<file path="src/rtl/dds_pkg.sv">
// Shared types, word-format constants and register map for the DDS word sequencer.
package dds_pkg;

  typedef enum logic [3:0] {
    S_IDLE,
    S_CRST,
    S_FLSB,
    S_FMSB,
    S_PH,
    S_CRUN,
    S_DWELL,
    S_SW_LSB,
    S_SW_MSB
  } state_t;

  localparam logic [15:0] CTRL_B28   = 16'h2000;
  localparam logic [15:0] CTRL_RESET = 16'h0100;
  localparam logic [1:0]  FREQ0_SEL  = 2'b01;
  localparam logic [1:0]  FREQ1_SEL  = 2'b10;
  localparam logic [1:0]  PHASE_HDR  = 2'b11;

  localparam logic [3:0] OFF_FREQ0  = 4'd0;
  localparam logic [3:0] OFF_FREQ1  = 4'd1;
  localparam logic [3:0] OFF_FREQ2  = 4'd2;
  localparam logic [3:0] OFF_FREQ3  = 4'd3;
  localparam logic [3:0] OFF_PHASE0 = 4'd4;
  localparam logic [3:0] OFF_PHASE1 = 4'd5;
  localparam logic [3:0] OFF_CTRL   = 4'd6;
  localparam logic [3:0] OFF_STEP0  = 4'd7;
  localparam logic [3:0] OFF_STEP1  = 4'd8;
  localparam logic [3:0] OFF_DWELL0 = 4'd9;
  localparam logic [3:0] OFF_DWELL1 = 4'd10;
  localparam logic [3:0] OFF_CMD    = 4'd11;
  localparam logic [7:0] NUM_REGS   = 8'd12;

  typedef struct packed {
    logic [27:0] freq;
    logic [11:0] phase;
    logic        sweep_en;
    logic        div2;
    logic        opbiten;
    logic        mode;
    logic        fsel;
    logic [15:0] step;
    logic [15:0] dwell;
  } dds_cfg_t;

  function automatic logic is_word(input state_t st);
    return !(st inside {S_IDLE, S_DWELL});
  endfunction

  // AD9833 word for a given state; freq is passed separately because sweeps advance it.
  function automatic logic [15:0] word_of(input state_t st, input dds_cfg_t cfg,
                                          input logic [27:0] freq);
    logic [1:0]  sel;
    logic [15:0] fsel_bits;
    sel       = cfg.fsel ? FREQ1_SEL : FREQ0_SEL;
    fsel_bits = {4'b0, cfg.fsel, cfg.fsel, 10'b0};
    case (st)
      S_CRST:             word_of = CTRL_B28 | CTRL_RESET | fsel_bits;
      S_CRUN:             word_of = CTRL_B28 | fsel_bits |
                                    {10'b0, cfg.opbiten, 1'b0, cfg.div2, 1'b0, cfg.mode, 1'b0};
      S_FLSB, S_SW_LSB:   word_of = {sel, freq[13:0]};
      S_FMSB, S_SW_MSB:   word_of = {sel, freq[27:14]};
      S_PH:               word_of = {PHASE_HDR, cfg.fsel, 1'b0, cfg.phase};
      default:            word_of = 16'h0000;
    endcase
  endfunction

endpackage

</file>
<file path="src/rtl/dds_regfile.sv">
// PicoBlaze port decode, shadow and active configuration registers, commit-pending flag.
module dds_regfile
  import dds_pkg::*;
#(
  parameter int BASE = 0
) (
  input  logic       clk,
  input  logic       rst_n,
  input  logic [7:0] port_id,
  input  logic [7:0] out_port,
  input  logic       write_strobe,
  input  logic       clr_pend,
  output dds_cfg_t   cfg,
  output logic       commit_pend
);

  dds_cfg_t   shadow_q;
  dds_cfg_t   active_q;
  logic [7:0] off;
  logic       hit;
  logic       commit;

  assign off    = port_id - 8'(BASE);
  assign hit    = write_strobe && (off < NUM_REGS);
  assign commit = hit && (off[3:0] == OFF_CMD);
  assign cfg    = active_q;

  // NOTE: a handful of flops, not a RAM, so every register gets the async reset.
  always_ff @(posedge clk or negedge rst_n) begin
    if (!rst_n) begin
      shadow_q <= '0;
    end else if (hit) begin
      case (off[3:0])
        OFF_FREQ0:  shadow_q.freq[7:0]   <= out_port;
        OFF_FREQ1:  shadow_q.freq[15:8]  <= out_port;
        OFF_FREQ2:  shadow_q.freq[23:16] <= out_port;
        OFF_FREQ3:  shadow_q.freq[27:24] <= out_port[3:0];
        OFF_PHASE0: shadow_q.phase[7:0]  <= out_port;
        OFF_PHASE1: shadow_q.phase[11:8] <= out_port[3:0];
        OFF_CTRL:   {shadow_q.sweep_en, shadow_q.div2, shadow_q.opbiten,
                     shadow_q.mode, shadow_q.fsel} <= out_port[4:0];
        OFF_STEP0:  shadow_q.step[7:0]   <= out_port;
        OFF_STEP1:  shadow_q.step[15:8]  <= out_port;
        OFF_DWELL0: shadow_q.dwell[7:0]  <= out_port;
        OFF_DWELL1: shadow_q.dwell[15:8] <= out_port;
        default:    ;
      endcase
    end
  end

  // NOTE: non-blocking assignment makes a same-cycle commit copy the pre-write shadow value.
  always_ff @(posedge clk or negedge rst_n) begin
    if (!rst_n) begin
      active_q    <= '0;
      commit_pend <= 1'b0;
    end else begin
      if (commit) active_q <= shadow_q;
      if (commit)        commit_pend <= 1'b1;
      else if (clr_pend) commit_pend <= 1'b0;
    end
  end

endmodule

</file>
<file path="src/rtl/dds_word_seq.sv">
// Emits the AD9833 16-bit word sequence after each commit, with optional linear frequency sweep.
module dds_word_seq
  import dds_pkg::*;
#(
  parameter int BASE = 0
) (
  input  logic        clk,
  input  logic        rst_n,
  input  logic [7:0]  port_id,
  input  logic [7:0]  out_port,
  input  logic        write_strobe,
  output logic [15:0] word_data,
  output logic        word_valid,
  input  logic        word_ready,
  output logic        busy
);

  dds_cfg_t    cfg;
  logic        commit_pend;
  logic        clr_pend;
  state_t      state_q, state_d;
  logic [27:0] freq_q, freq_d;
  logic [15:0] dwell_cnt_q;
  logic [15:0] dwell_last;
  logic [15:0] word_q;
  logic        valid_q;
  logic        xfer;

  dds_regfile #(.BASE(BASE)) u_regfile (
    .clk          (clk),
    .rst_n        (rst_n),
    .port_id      (port_id),
    .out_port     (out_port),
    .write_strobe (write_strobe),
    .clr_pend     (clr_pend),
    .cfg          (cfg),
    .commit_pend  (commit_pend)
  );

  assign xfer       = valid_q && word_ready;
  assign dwell_last = (cfg.dwell == 16'd0) ? 16'd0 : cfg.dwell - 16'd1;
  assign word_data  = word_q;
  assign word_valid = valid_q;
  assign busy       = (state_q != S_IDLE);

  // NOTE: defaults first so no path through the case leaves a variable unassigned (no latches).
  always_comb begin
    state_d  = state_q;
    freq_d   = freq_q;
    clr_pend = 1'b0;
    case (state_q)
      S_IDLE: if (commit_pend) state_d = S_CRST;
      S_DWELL: begin
        if (commit_pend) begin
          state_d = S_CRST;
        end else if (dwell_cnt_q == dwell_last) begin
          state_d = S_SW_LSB;
          freq_d  = freq_q + {12'd0, cfg.step};
        end
      end
      default: begin
        if (xfer) begin
          if (commit_pend) begin
            state_d = S_CRST;
          end else begin
            case (state_q)
              S_CRST:   state_d = S_FLSB;
              S_FLSB:   state_d = S_FMSB;
              S_FMSB:   state_d = S_PH;
              S_PH:     state_d = S_CRUN;
              S_CRUN:   state_d = cfg.sweep_en ? S_DWELL : S_IDLE;
              S_SW_LSB: state_d = S_SW_MSB;
              S_SW_MSB: state_d = S_DWELL;
              default:  state_d = S_IDLE;
            endcase
          end
        end
      end
    endcase
    // Each (re)entry into CRST starts a fresh sequence from the active frequency.
    if (state_d == S_CRST && (state_q != S_CRST || xfer)) begin
      clr_pend = 1'b1;
      freq_d   = cfg.freq;
    end
  end

  // The output word is registered so a commit during a stall cannot alter the word on the wire.
  always_ff @(posedge clk or negedge rst_n) begin
    if (!rst_n) begin
      state_q     <= S_IDLE;
      freq_q      <= '0;
      dwell_cnt_q <= '0;
      word_q      <= '0;
      valid_q     <= 1'b0;
    end else begin
      state_q     <= state_d;
      freq_q      <= freq_d;
      dwell_cnt_q <= (state_q == S_DWELL) ? dwell_cnt_q + 16'd1 : 16'd0;
      if (!valid_q || word_ready) begin
        word_q  <= word_of(state_d, cfg, freq_d);
        valid_q <= is_word(state_d);
      end
    end
  end

endmodule

</file>
<file path="config.mk">
export PLATFORM = asap7
export DESIGN_NAME = dds_word_seq
export DESIGN_NICKNAME = d
export VERILOG_FILES = /design/src/rtl/dds_pkg.sv /design/src/rtl/dds_regfile.sv /design/src/rtl/dds_word_seq.sv
export SDC_FILE = /design/constraint.sdc
export NUM_CORES = 1
export LEC_CHECK = 0
export BUFFER_PORTS_ARGS = -buffer_cell BUFx2_ASAP7_75t_R
export CAP_MARGIN = 15
export CORE_MARGIN = 3
export CORE_UTILIZATION = 60
export CORNER = BC
export CTS_CLUSTER_DIAMETER = 25
export CTS_CLUSTER_SIZE = 14
export DETAILED_ROUTE_END_ITERATION = 10
export PLACE_DENSITY = 0.81
export SLEW_MARGIN = 15
export SYNTH_ARGS = -nofsm -noshare
export SYNTH_HDL_FRONTEND = slang
export SYNTH_SLANG_ARGS = --single-unit
</file>
<file path="constraint.sdc">
# times in ps, capacitances in fF
create_clock -name clk -period 460 [get_ports clk]
set_clock_uncertainty 5 [all_clocks]
set_input_delay 23 -clock clk [delete_from_list [all_inputs] [get_ports clk]]
set_output_delay 23 -clock clk [all_outputs]
set_load 2 [all_outputs]
</file>
### After elaboration in Yosys (flattened, before gate mapping)

Index checks and enable logic that the tools add are counted.
Widths: inputs -> output; s select.

| word-level totals | value |
|---|---|
| logic and storage cells | 111 |
| flip-flop bits (word level) | 220 |
| bits of input ports | 20 |
| output and inout port bits | 18 |

| operators by class | value |
|---|---|
| equal/unequal tests | 29 |
| bitwise logic cells | 1 |
| multiplexer cells | 19 |
| reduce and logical (&&, ||, !) cells | 28 |
| add/sub/neg operators | 3 |
| $lt $le $gt $ge | 1 |

Operators by type and width:

| kind | count |
|---|---|
| $mux 28 | 4 |
| $pmux 16 s5 | 1 |
| $eq 4x3->1 const B | 12 |
| $mux 16 | 2 |
| $add 28x16->28 | 1 |
| $pmux 4 s7 | 1 |
| $eq 4x2->1 const B | 6 |
| $eq 4x4->1 const B | 6 |
| $reduce_and 2->1 | 11 |
| $mux 4 | 5 |
| $add 16x1->16 const B | 1 |
| $eq 16x16->1 | 1 |
| $logic_not 16->1 | 1 |
| $sub 16x1->16 const B | 1 |
| $or 14x6->14 | 1 |
| $eq 4x1->1 const B | 3 |
| $logic_not 4->1 | 3 |
| $lt 8x4->1 const B | 1 |
| $pmux 4 s2 | 1 |
| $logic_and 1x1->1 | 4 |
| $ne 4x1->1 const B | 1 |
| $reduce_bool 2->1 | 2 |
| $reduce_bool 4->1 | 1 |
| $reduce_or 2->1 | 2 |
| 5 further kinds | 9 |

### Longest topological paths before layout

Gate-level depths: netlist (run 1).

| depth | value |
|---|---|
| depth in word-level cells | 11 |
| gate-level depth with buffers | 14 |

### Cells and area by module

A second synthesis (run 1) with hierarchy kept.

| unflattened totals | value |
|---|---|
| cells, all modules | 1320 |
| area, all modules | 185.691 um2 |

Modules (own cells, without submodules):

| module | times used | cells each | area an instance (um2) | seq. area each (um2) |
|---|---|---|---|---|
| dds_regfile | 1 | 658 | 100.529 | 58.757 |
| dds_word_seq | 1 | 662 | 85.162 | 24.640 |

### Worst setup path after synthesis (run 1)

No wires, ideal clock.

| path | value |
|---|---|
| kind | register to register |
| start point | reg u_regfile.active_q (netlist bit u_regfile.cfg[2]) |
| end point | reg word_q[10], in the netlist word_data[10] |
| arrival | 324.7 ps |
| setup time | 14.7 ps |
| path buffers | 3 |
| path slack | 115.6 ps |
| stages on the path, launching flop included | 14 |
| clock period less this slack | 344.4 ps |
| cells stage by stage | DFFASRHQNx1 > AND4x2 > BUFx6f > AND4x1 > NOR2x1 > OA211x2 > AND5x2 > AND4x1 > BUFx6f > OR4x1 > AOI21x1 > BUFx6f > AO221x1 > OA21x2 |

| between the ends | value |
|---|---|
| word-level cells in the longest chain between the ends | 10 |
| elaborated cells on any way between the ends | 22 |
| classes of those cells | add/sub (1); eq/ne (8); mux (9); reduce/logical (4) |

RTL lines:

| element | RTL line | source |
|---|---|---|
| from (decl) | dds_regfile.sv:18 | `dds_cfg_t active_q;` |
| from (signal assigned) | dds_regfile.sv:57 | `if (commit) active_q <= shadow_q;` |
| $sub 16x1->16 / $logic_not 16->1 (equally long branches) | dds_word_seq.sv:41 | `assign dwell_last = (cfg.dwell == 16'd0) ? 16'd0 : cfg.dwell - 16'd1;` |
| $mux 16 * | dds_word_seq.sv:41 |  |
| $eq 16x16->1 * | dds_word_seq.sv:56 | `end else if (dwell_cnt_q == dwell_last) begin` |
| $mux 4 | dds_word_seq.sv:56 |  |
| $mux 4 | dds_word_seq.sv:54 | `if (commit_pend) begin` |
| $pmux 4 s2 | dds_word_seq.sv:51 | `case (state_q)` |
| $eq 4x1->1 | dds_pkg.sv:59, dds_word_seq.sv:81 |  |
| $logic_and 1x1->1 | dds_word_seq.sv:81 | `if (state_d == S_CRST && (state_q != S_CRST \|\| xfer)) begin` |
| $mux 28 | dds_word_seq.sv:81 |  |
| $pmux 16 s5 * | dds_pkg.sv:59 | `case (st)` |
| to (signal assigned) | dds_word_seq.sv:100 | `word_q <= word_of(state_d, cfg, freq_d);` |
| to (decl) | dds_word_seq.sv:25 | `logic [15:0] word_q;` |

Every way passes the cells marked *; elsewhere a longest branch is shown, timed or not.
A chain may end at the register's enable or synchronous reset.

### Worst setup path in the final report (run 1)

| path | value |
|---|---|
| start point | reg u_regfile.active_q (netlist bit u_regfile.cfg[0]) |
| end point | reg word_q[10], in the netlist word_data[10] |

| between the ends | value |
|---|---|
| word-level cells in the longest chain between the ends | 10 |
| elaborated cells on any way between the ends | 22 |
| classes of those cells | add/sub (1); eq/ne (8); mux (9); reduce/logical (4) |

RTL lines:

| element | RTL line | source |
|---|---|---|
| $sub 16x1->16 / $logic_not 16->1 (equally long branches) | dds_word_seq.sv:41 |  |
| $mux 16 * | dds_word_seq.sv:41 |  |
| $eq 16x16->1 * | dds_word_seq.sv:56 |  |
| $mux 4 | dds_word_seq.sv:56 |  |
| $mux 4 | dds_word_seq.sv:54 |  |
| $pmux 4 s2 | dds_word_seq.sv:51 |  |
| $eq 4x1->1 | dds_word_seq.sv:81 |  |
| $logic_and 1x1->1 | dds_word_seq.sv:81 |  |
| $mux 28 * | dds_word_seq.sv:81 |  |
| named net freq_d[24] | dds_word_seq.sv:22 | `logic [27:0] freq_q, freq_d;` |
| $pmux 16 s5 * | dds_pkg.sv:59 |  |

Mark *: on every way through the listed nets, which the timed path passes. The rest lies on a longest branch.

==> results by stage, run 1 <==
Clock tree:
- The maximum clock insertion buffer count is 3.
- TritonCTS built the clock tree.
- Clock-pin slew was measured on the worst setup and hold paths at 14 ps.
- The tree is rooted in a BUFx4_ASAP7_75t_R.
- The number of resized instances in the post-cts repair step is 0.
- In this run the number of H-tree levels came out at 1.
- The clock reaches the later pin of the worst-skew pair after 70 ps.
- The sink count of the clock tree is 220.
- Buffers inserted during clock tree synthesis total 19.
- The number of hold buffers added after CTS was 34.
- The post-CTS setup buffer count is 0.

Timing:
- The slew of the pin with the lowest slew margin is ~250 ps.
- The max-slew violation total from the final report is 0.
- Setup repair after global routing left no endpoint under its margin.
- The fmax is 2400 MHz.
- The accumulated negative setup slack is 0 ps.
- The worst-case setup margin in the final layout is 43.6 ps.
- The worst pin sits at a relative slew slack of 21.5%.
- The count of final hold-check violations is 3.
- Setup violations remaining at the end of the flow were counted as 0.
- Dividing the final minimum period by the clock period gives ~91%.
- The final period demand of the worst path is 416 ps.
- The final worst hold slack is -12.8 ps.

Detailed routing:
- In the routed design, unresolved DRC markers number 0.
- The final wirelength is 3910 um.
- Dividing the detail-routed wire length by the instance count gives 2.41 um.
- For this block, the initial DRC count from the detailed router was 318.
- Using the TritonRoute via totals, the vias-per-cell ratio works out to 7.91.
- The post-route antenna net violation count is 0.
- The detailed-router iteration count before antenna repair is 4.
- The total number of vias is approximately 13,000.

Synth:
- The proportion of synthesized flip-flops having asynchronous set or reset is 100%.
- Sorting the synthesized cells by area gives the leading types as DFFASRHQNx1_ASAP7_75t_R, AND3x1_ASAP7_75t_R, AOI21x1_ASAP7_75t_R, NOR2x1_ASAP7_75t_R, AO21x1_ASAP7_75t_R.
- The combinational family with the most area after synthesis is simple AND/OR/NAND/NOR gates.
- The post-synthesis compound-gate area fraction is 21.7%.
- In the synthesized netlist, the cells that appear most often are DFFASRHQNx1_ASAP7_75t_R, AND3x1_ASAP7_75t_R, INVx1_ASAP7_75t_R, NOR2x1_ASAP7_75t_R, AOI21x1_ASAP7_75t_R.
- The most frequent cell after synthesis is DFFASRHQNx1_ASAP7_75t_R.
- The warning count from the yosys run is 1.
- Counting every instance in the synthesized netlist gives 1,263.
- The synthesized area divided by synthesized cell count is 0.149 um2.
- Sequential elements use 44.2% of the synthesized area.
- The adder and majority cell fraction of the synthesized area is 0.595%.
- The number of distinct library cells after synthesis is 52.
- The dominant synthesized flop cell is DFFASRHQNx1_ASAP7_75t_R.
- The biggest area contributor in the post-synthesis netlist is DFFASRHQNx1_ASAP7_75t_R.
- Counting flops and latches in the post-synthesis netlist gives 220.
- The cell area that synthesis handed to floorplanning was 189 um2.
- The synthesized netlist devotes around 4.4% of its cell area to XOR and XNOR gates.
- The synthesized design devotes to its leading area cell type 44.2% of total area.
- Of the total synthesized cell area, the portion taken by AND, OR, NAND and NOR gates is 22.4%.

Global routing:
- The number of global-route vias before repair is 11,037.
- The overall global routing resource usage is 8.18%.
- The sum of overflow across all layers after global routing is 0.
- Entering global routing, the biggest net connects 82 pins.
- The global-route wire length before repair is 6100 um.

Die:
- In this run the standard cell core region covers 305 um2.
- The height of the die is 23.7 um.
- The die is between 20 and 25 um wide.
- The I/O pin count is 38.
- The number of cell rows is 64.
- The effective utilization at floorplan is 61.8%.
- The full die area is around 560 um2.

Setup path:
- The data arrival time of the critical path is approximately 470 ps.
- The type of element capturing the critical path is a flop.
- The capture point of the worst path is word_data[10]$_DFFE_PN0P_.
- The worst register-to-register path has a depth of 11.
- The required time of the critical path is between 500 and 600 ps.
- In this run the critical register-to-register path is captured at word_data[10]$_DFFE_PN0P_.
- The minimum setup slack among reg-to-reg paths is 44 ps.
- The launch point of the worst path is u_regfile.cfg[0]$_DFFE_PN0P_.
- The largest driver fanout on the critical path is 16.
- STA classifies the critical path startpoint as a flop.
- The critical register-to-register path startpoint is u_regfile.cfg[0]$_DFFE_PN0P_.
- The path type of the worst setup path is reg2reg.

Finish:
- Cells with a size suffix above 1 make up 22.4% of the layout.
- The net count of the finished layout is 1,516.
- The antenna diode count is 0.
- The area added between synthesis and finish is 8.17%.

Hold path:
- The classification of the worst-slack hold path is in2async.

Power and ir drop:
- Dividing total power by cell area gives a power density of 12,000 nW/um2.
- The static leakage is 111 nW.
- The highest ir drop seen on vdd is 0.00429 V.

Place:
- The HPWL reported at the end of detailed placement is 2840 um.
- The last weighted congestion value of the routability-driven placer is 0.576.
- Prior to clock tree synthesis, the placed netlist has a worst setup slack of slightly above 50 ps.
- The number of buffer cells added on primary ports is 37.

Run status:
- The final reports fail on negative hold slack.
- The run finished, with violations left.

Flow run:
- The tool flagged a number of max-cap violations equal to 0.
critical path: stages, from the launching register on:
cell and delay (ps):
DFFASRHQNx1_ASAP7_75t_R 60, AND4x2_ASAP7_75t_R 56, AND4x2_ASAP7_75t_R 44, XOR2x1_ASAP7_75t_R 21, OA22x2_ASAP7_75t_R 19, AND5x2_ASAP7_75t_R 31, AND4x1_ASAP7_75t_R 55, BUFx6f_ASAP7_75t_R 30
AO31x2_ASAP7_75t_R 19, AO31x2_ASAP7_75t_R 16, AO221x1_ASAP7_75t_R 18, OA21x2_ASAP7_75t_R 16
cell families after synthesis:
logic type,Yosys count
xor gates and xnor gates,51
DFF,220
and+or+nand+nor,448
buffers and inverters,200
adders and majority gates,8
AOI/OAI and AO/OA,335
other,1
state kept, by name, indices dropped and copies added, names as in the netlist:
register	cells
word_data	16
u_regfile.shadow_q	77
dwell_cnt_q	16
freq_q	28
state_q	4
word_valid	1
u_regfile.cfg	77
u_regfile.commit_pend	1
power by group:
group          switching, W  internal [W]  total [W]  leakage, nW
logic              0.000621      0.000509    0.00113         80.8
clock network      0.000228      0.000175   0.000403         2.76
registers          0.000119      0.000786   0.000906         27.5
layout by cell type, fill, tap and decap left out, types with 15 or more instances in the layout:
cell type	instances
OA211x2_ASAP7_75t_R	16
OR3x1_ASAP7_75t_R	35
BUFx2_ASAP7_75t_R	70
OAI21x1_ASAP7_75t_R	25
XNOR2x2_ASAP7_75t_R	23
XOR2x2_ASAP7_75t_R	26
AO31x2_ASAP7_75t_R	20
BUFx8_ASAP7_75t_R	16
DFFASRHQNx1_ASAP7_75t_R	220
TIEHIx1_ASAP7_75t_R	220
OA21x2_ASAP7_75t_R	30
INVx1_ASAP7_75t_R	105
AND2x2_ASAP7_75t_R	42
AND3x1_ASAP7_75t_R	135
NAND2x1_ASAP7_75t_R	51
AOI21x1_ASAP7_75t_R	92
AND4x1_ASAP7_75t_R	15
AO21x1_ASAP7_75t_R	91
NOR2x1_ASAP7_75t_R	94
OR2x2_ASAP7_75t_R	24
worst min path at each step:
stage                                         start                                 end  slack, ps
after floorplan                               rst_n            dwell_cnt_q[0]$_DFF_PN0_          1
after CTS                               out_port[1]  u_regfile.shadow_q[17]$_DFFE_PN0P_          2
final                                         rst_n        u_regfile.cfg[3]$_DFFE_PN0P_        -13
after global routing                          rst_n        u_regfile.cfg[3]$_DFFE_PN0P_        0.9
after detailed placement  word_data[14]$_DFFE_PN0P_           word_data[14]$_DFFE_PN0P_         34
after global placement    word_data[15]$_DFFE_PN0P_           word_data[15]$_DFFE_PN0P_         34
per-layer routing:
metal,track usage (%),wire (um),up-vias
M6,0,0,0
M2,20.4,1410,7146
M1,-,-,4594
M7,0,0,-
M3,16.2,1900,1034
M5,0.825,49,0
M4,2.29,556,56
stage by stage:
stage          area, um2  power (W)  instances  util (%)  hold slack [ps]
2_1_floorplan        198    0.00190       1482         -             1.10
3_3_place_gp         198    0.00203       1568      65.0             33.5
3_5_place_dp         198    0.00204       1568      65.0             33.6
4_1_cts              204    0.00244       1623      66.9             1.50
5_1_grt              204    0.00251       1623      66.9            0.928
6_report             204    0.00244       1623      66.9            -12.8
area by class of cell:
class	instances	area (um2)
tie	220	9.62
timing repair buffer	87	6.95
tap	128	3.73
clock buffer	19	3.11
clock inverter	2	0.146
fill	1576	101
multi-input combinational	842	92.5
inverter	105	4.59
sequential	220	83.4
Power figures use the tool's default switching activity.
==> inputs of run 2 (changes only) <==
==> constraint.sdc (replaced) <==
# times in ps, capacitances in fF
create_clock -name clk -period 460 [get_ports clk]
set_clock_uncertainty 5 [all_clocks]
set_input_delay 138 -clock clk [delete_from_list [all_inputs] [get_ports clk]]
set_output_delay 138 -clock clk [all_outputs]
set_load 2 [all_outputs]
==> run 2 against run 1 <==
  * The run now ends clean
  * Register-to-register slack worse by 10 ps
  * Combinational power about the same
  * Non-clock buffer count decreased by 26
  * Sequential cell count did not move
  * Die area unchanged
  * Hold slack improved by 47 ps
  * Clock power hardly changed
  * Sequential power about the same
  * Setup slack got worse by 10 ps
  * Critical path depth down 1
  * Core utilization decreased by 0.60 points
  * Global-route usage barely moved
  * Critical endpoint is now word_data[3]$_DFFE_PN0P_
==> results by stage, run 2 (synthesis results as in run 1) <==
Timing:
- The share of the clock period used by the worst path is roughly 93%.
- The final period demand of the worst path is between 400 and 500 ps.
- The worst-case setup margin in the final layout is 33.3 ps.
- Timing would allow up to 2340 MHz.
- The accumulated negative setup slack is 0 ps.
- The count of final hold-check violations is 0.
- The number of setup violations in the final report is 0.
- The slew of the pin with the lowest slew margin is 207 ps.
- The max-slew violation total from the final report is 0.
- Measured against its own limit, the worst slew margin works out to approximately 35%.
- Setup repair after global routing left no endpoint under its margin.

Finish:
- The final standard cell count with taps included and fillers excluded is 1,597.
- Once layout is done, the placed cells without fillers occupy 202 um2.
- The library cells used most frequently in the layout, excluding fill and tap cells, are DFFASRHQNx1_ASAP7_75t_R, TIEHIx1_ASAP7_75t_R, AND3x1_ASAP7_75t_R.
- Summing all multi-input logic gate instances after layout gives 92.5 um2.
- The repair_antennas step left the layout with diodes totalling 0.
- Registers take between 80 and 90 um2.
- After the last flow step, the layout net total stands at 1,490.
- The filler cells instantiated in the layout total between 1,500 and 2,000.
- The layout cell share with drive strength beyond 1 is 21.0%.
- The area added between synthesis and finish is 7.20%.

Clock tree:
- The clock root buffer is BUFx4_ASAP7_75t_R.
- In this run the post-CTS setup repair buffer count came out at 0.
- The number of levels in the clock H-tree is 1.
- The clock latency reported for the late side of the worst-skew pair is 71 ps.
- The number of resized instances in the post-cts repair step is 0.
- The number of clock buffers inserted by TritonCTS is 19.
- Counting along the longest clock path gives a buffer depth of 3.
- The clock tree from TritonCTS is built.
- The clock drives 220 sinks.
- In this run, post-CTS hold repair placed 0 buffers.
- Clock-pin slew was measured on the worst setup and hold paths at 14 ps.

Detailed routing:
- After detailed routing, the wire length on M2 is 1430 um.
- The DRC violation count after routing is 0.
- Dividing the detail-routed via count by the number of cells gives roughly 8.0.
- The DRC violation total after the first TritonRoute iteration is 387.
- The final wirelength is 3900 um.
- The routed wire length per instance is 2.44 um.
- The total number of vias is 12,724.
- In the detailed route, the total length drawn on M4 is 533 um.
- Wire segments on M3 add up to roughly 1900 um in the final route.
- Before antenna repair, the detailed router went through 4 iterations.
- Once detail routing completed, the nets flagged for antenna violations numbered 0.

Setup path:
- The most frequent cell on the critical path is AND4x2_ASAP7_75t_R.
- Among cell families on the critical path, the largest total delay comes from simple AND/OR/NAND/NOR gates.
- STA classifies the critical path endpoint as a flop.
- The critical path goes through AND4x2, AND4x2, XOR2x1, OA22x2, AND5x2, AND4x1, OR4x1, AOI21x1, OA211x2, OA33x2.
- In this run the worst path has a maximum fanout of 16.
- The critical path launch point type is a flop.
- For the worst setup path, the data arrival time is a little under 500 ps.
- For this design, the slowest cell found on the critical path is DFFASRHQNx1_ASAP7_75t_R.
- The path type of the worst setup path is reg2reg.
- The maximum single-stage delay on the critical path is 58 ps.
- STA puts the critical path data required time at 520 ps.
- Together, buffers and inverters on the worst path number 0.

Place:
- Including well taps, the total number of placed cells is 1,576.
- In this run the tool buffered the top-level ports with 37 buffer cells.
- The last weighted congestion value of the routability-driven placer is a little under 0.6.
- OpenSTA, run right after detailed placement, puts the worst setup slack at 42.7 ps.
- The post-placement cell area is 199 um2.
- Detailed placement ended at an HPWL of 2860 um.

Power and ir drop:
- In this run, the clock network consumes 16.6% of the power.
- The internal power consumption is 0.00146 W.
- The static leakage is 110 nW.
- The power per unit of standard cell area is 12,000 nW/um2.
- The sequential group share of total power is 37.3%.
- The fraction of power spent switching nets is between 30 and 40%.
- The analysis attributes to net switching a power of 0.000963 W.
- Combinational logic burns 46.1% of the power.
- Across the VDD grid, the largest voltage drop is 0.00502 V.

Die:
- The effective utilization at floorplan is 61.8%.
- The die is between 20 and 25 um tall.
- The I/O pin count is 38.
- The core region area is 305 um2.
- The die covers 563 um2.
- The floorplan step set the die width to 23.7 um.
- The number of cell rows is 64.

Run status:
- The flow ran to the end, and the final reports show no timing, DRC or antenna violations.

Global routing:
- Global routing used 8.19% of the available tracks across all layers.
- The number of global-route vias before repair came to 10,864.
- The pin count of the biggest net entering global routing is between 80 and 90.
- The first global-routing pass estimated 6060 um of wire.
- The sum of overflow across all layers after global routing is 0.

Flow run:
- The tool flagged a number of max-cap violations equal to 0.

Hold path:
- In this run the worst hold path is classified as reg2reg.
==> run 2: cell count changes in the layout (fill, tap and decap cells not counted) <==
cell                previous run  this run
BUFx2_ASAP7_75t_R             70        36
BUFx3_ASAP7_75t_R             10        19
BUFx6f_ASAP7_75t_R             6         5
==> run 2: worst reg2reg max path: stages (launching register included) <==
cell,delay (ps)
DFFASRHQNx1_ASAP7_75t_R,58
AND4x2_ASAP7_75t_R,52
AND4x2_ASAP7_75t_R,46
XOR2x1_ASAP7_75t_R,22
OA22x2_ASAP7_75t_R,20
AND5x2_ASAP7_75t_R,31
AND4x1_ASAP7_75t_R,46
OR4x1_ASAP7_75t_R,22
AOI21x1_ASAP7_75t_R,41
OA211x2_ASAP7_75t_R,52
OA33x2_ASAP7_75t_R,26
==> run 2: power groups by stage <==
stage / Sequential [W] / Combinational, W / Clock, W
after detailed placement: 0.000919 / 0.00111 / 0
after global placement: 0.000918 / 0.00109 / 0
final: 0.000906 / 0.00112 / 0.000402
after CTS: 0.000904 / 0.00111 / 0.000402
after global routing: 0.000913 / 0.00116 / 0.000423
after floorplan: 0.000877 / 0.00102 / 0
==> run 2: final timing paths <==
check | from | endpoint | slack, ps | depth (start not counted)
min reg2reg | word_data[14]$_DFFE_PN0P_ | word_data[14]$_DFFE_PN0P_ | 34 | 1
max | u_regfile.cfg[2]$_DFFE_PN0P_ | word_data[3]$_DFFE_PN0P_ | 33 | 10
max reg2reg | u_regfile.cfg[2]$_DFFE_PN0P_ | word_data[3]$_DFFE_PN0P_ | 33 | 10
max in group asynchronous | rst_n | u_regfile.shadow_q[66]$_DFFE_PN0P_ | 255 | 2
min | word_data[14]$_DFFE_PN0P_ | word_data[14]$_DFFE_PN0P_ | 34 | 1
min in group asynchronous | rst_n | dwell_cnt_q[11]$_DFF_PN0_ | 74 | 1
==> run 2: metrics by stage <==
stage	power (W)	util (%)	hold WS (ps)
global placement	0.00201	65.2	33.4
CTS	0.00242	66.3	34.3
detailed placement	0.00203	65.2	34.1
finish	0.00243	66.3	34.0
global route	0.00250	66.3	35.1
floorplan	0.00190	-	32.2
==> run 2: area by class of cell <==
class / instances / share of cell area, %
clock inverter: 2 / 0.0721
tap: 128 / 1.85
timing repair buffer: 61 / 2.53
clock buffer: 19 / 1.54
sequential: 220 / 41.2
multi-input combinational: 842 / 45.7
tie: 220 / 4.76
inverter: 105 / 2.27
==> run 2: per-layer routing <==
metal	GRT usage, %	up-vias	part of all wire [%]
M6	0	0	0.13
M7	0	-	0
M1	-	4543	-
M4	2.08	59	14
M5	0.910	2	1.6
M3	15.8	933	48
M2	21.0	7187	37
==> inputs of run 3 (changes only) <==
--- a/config.mk
+++ b/config.mk
@@ -13,7 +13,9 @@
 export CTS_CLUSTER_DIAMETER = 25
 export CTS_CLUSTER_SIZE = 14
 export DETAILED_ROUTE_END_ITERATION = 10
-export PLACE_DENSITY = 0.81
+export MAX_ROUTING_LAYER = M5
+export PLACE_DENSITY = 0.86
+export SKIP_CTS_REPAIR_TIMING = 1
 export SLEW_MARGIN = 15
 export SYNTH_ARGS = -nofsm -noshare
 export SYNTH_HDL_FRONTEND = slang
==> run 3 against run 2 <==
  * Clock power is essentially flat
  * Highest routed layer is now M5
  * Global-route usage up 2.3 points
  * Final area down 0.13%
  * Non-clock buffer count is 5 lower
  * Largest power group unchanged
==> results by stage, run 3 (synthesis results as in run 1) <==
Timing:
- For this run, the top clock speed supported by timing is 2360 MHz.
- The max-slew violation total from the final report is 0.
- Setup violations remaining at the end of the flow were counted as 0.
- For the pin with the worst max-slew slack, the measured transition is 177 ps.
- The count of final hold-check violations is 0.
- Summed over all failing endpoints, the final setup total negative slack is 0 ps.
- Setup repair after global routing left no endpoint under its margin.
- The share of the clock period used by the worst path is about 90%.
- The worst pin sits at a relative slew slack of 44.7%.
- The final period demand of the worst path is roughly 420 ps.

Finish:
- The post-route netlist has 20.8% of its cells at a drive strength greater than 1.
- The filler cells instantiated in the layout total 1,488.
- In the layout the commonest cells are DFFASRHQNx1_ASAP7_75t_R, TIEHIx1_ASAP7_75t_R, AND3x1_ASAP7_75t_R.
- The antenna diode count is 0.
- The multi-input combinational cell area is 92.5 um2.
- The total number of nets in the final design is 1,485.
- The area taken by flip-flops and latches is approximately 83 um2.
- From synthesis to final layout, the design area changed by 7.06%.

Setup path:
- The largest single stage delay on the critical path is 60 ps.
- For flop-to-flop paths, the worst setup slack is roughly 37 ps.
- The required time of the critical path is 511 ps.
- The most frequent cell on the critical path is AND4x2_ASAP7_75t_R.
- The endpoint identified for the worst register-to-register timing path is word_data[12]$_DFFE_PN0P_.
- The critical path launch point type is a flop.
- The signal on the critical path passes through AND4x2, AND4x2, AOI211x1, OR4x2, AND5x2, AND4x1, OR4x1, AOI21x1, BUFx3, AND3x1, AO221x2.
- The number of cells on the worst reg-to-reg path is 11.
- The worst setup path is of the reg2reg kind.
- The buffers plus inverters on the worst setup path is 1.
- The critical register-to-register path startpoint is u_regfile.cfg[0]$_DFFE_PN0P_.
- On the critical path the largest part of the delay comes from simple AND/OR/NAND/NOR gates.
- The worst setup path is captured at a flop.
- The cell with the largest stage delay on the worst path is DFFASRHQNx1_ASAP7_75t_R.
- In this run the worst path has a maximum fanout of 16.
- The data arrival time of the critical path is 474 ps.

Clock tree:
- For the worst-skew pair, the clock arrives at the later sink with an insertion delay of slightly above 70 ps.
- The clock tree from TritonCTS is built.
- In this run the number of H-tree levels came out at 1.
- For this design, the sink count on the clock tree is 220.
- Clock-pin slew was measured on the worst setup and hold paths at about 16 ps.
- The clock root buffer is BUFx4_ASAP7_75t_R.
- The number of clock buffers inserted by TritonCTS is 19.
- In this run the deepest clock path goes through 3 buffers.

Detailed routing:
- The via count normalized by instance count is 7.97.
- The total number of vias is 12,690.
- Dividing the detail-routed wire length by the instance count gives 2.41 um.
- The DRC violation total after the first TritonRoute iteration is between 300 and 400.
- The detailed-router iteration count before antenna repair is 4.
- Wires add up to just under 4000 um.
- In the routed design, unresolved DRC markers number 0.
- The post-route antenna net violation count is 0.

Power and ir drop:
- The highest ir drop seen on vdd is 0.00518 V.
- The overall power is 0.00243 W.
- The static leakage is ~110 nW.
- The power per unit of standard cell area is 12,100 nW/um2.

Die:
- The horizontal extent of the die is 23.7 um.
- In this run the core area contains 64 standard-cell rows.
- After floorplanning, the core was sized to cover 305 um2.
- The height of the die is 23.7 um.
- 38 I/O pins were placed.
- The die covers 563 um2.
- For this configuration, the core starts out at a cell density of 61.8%.

Global routing:
- The number of global-route vias before repair is ~11,000.
- The pin count of the biggest net entering global routing is 78.
- For this run, global-route usage on M4 was measured as 1.55%.
- The overall global routing resource usage is 10.5%.
- The most used routing layer in global routing is M2.
- The total overflow left after global routing is 0.
- The first global-routing pass estimated 6010 um of wire.
- The global-route M2 utilization is between 20% and 30%.
- The M3 track demand over resource in global routing is 16.2%.

Place:
- Once detailed placement completed, the half-perimeter wirelength came to 2850 um.
- The last weighted congestion value of the routability-driven placer is between 0.6 and 0.7.
- Buffers placed on the I/O ports in this run total 37.

Run status:
- The flow ran to the end, and the final reports show no timing, DRC or antenna violations.

Hold path:
- The source of the worst hold timing path is word_data[15]$_DFFE_PN0P_.
- The path with the worst hold slack has its endpoint at word_data[15]$_DFFE_PN0P_.
- Along the worst hold path, the cell count comes to 1.
- The classification of the worst-slack hold path is reg2reg.

Flow run:
- The count of maximum capacitance violations is 0.
-- run 3: cell types whose count changed in the layout (fill, tap and decap cells not counted) --
cell,delta
BUFx6f_ASAP7_75t_R,+3
BUFx3_ASAP7_75t_R,-8
-- run 3: layer usage --
| layer | routed length (um) | share of wire, % | up-vias |
|---|---|---|---|
| M1 | - | - | 4532 |
| M2 | 1360 | 35 | 7018 |
| M3 | 1880 | 49 | 1079 |
| M4 | 538 | 14 | 61 |
| M5 | 66 | 1.7 | 0 |
| M6 | 0 | 0 | 0 |
| M7 | 0 | 0 | - |
-- run 3: stage by stage --
stage	cell area [um2]	util, %	std cells	hold slack (ps)	setup slack (ps)
after floorplan	198	-	1482	32.2	73.5
after global placement	199	65.1	1571	33.6	40.5
after detailed placement	199	65.1	1571	34.3	38.4
after CTS	202	66.2	1592	34.5	43.4
after global routing	202	66.2	1592	35.2	28.3
final	202	66.2	1592	34.9	36.9
-- run 3: report_power, final --
part	switching, W	internal, W
logic	0.000615	0.000510
registers	0.000122	0.000786
clock network	0.000227	0.000175
total	0.000964	0.00147
-- run 3: worst max path at each step --
stage | startpoint | to | slack (ps) | cells after the start
after global routing | u_regfile.cfg[0]$_DFFE_PN0P_ | word_data[12]$_DFFE_PN0P_ | 28 | 11
after floorplan | word_ready | freq_q[13]$_DFF_PN0_ | 74 | 11
after detailed placement | word_ready | word_data[8]$_DFFE_PN0P_ | 38 | 11
final | u_regfile.cfg[0]$_DFFE_PN0P_ | word_data[12]$_DFFE_PN0P_ | 37 | 11
after global placement | word_ready | word_data[8]$_DFFE_PN0P_ | 40 | 11
after CTS | u_regfile.cfg[0]$_DFFE_PN0P_ | word_data[12]$_DFFE_PN0P_ | 43 | 11
-- run 3: area by class of cell --
class	instances	share of cell area (%)
clock buffers	19	1.54
clock inverters	2	0.0722
inverters	105	2.27
multi-input cells	842	45.8
flip-flops and latches	220	41.3
well taps	128	1.85
tie cells	220	4.76
repair buffers	56	2.40
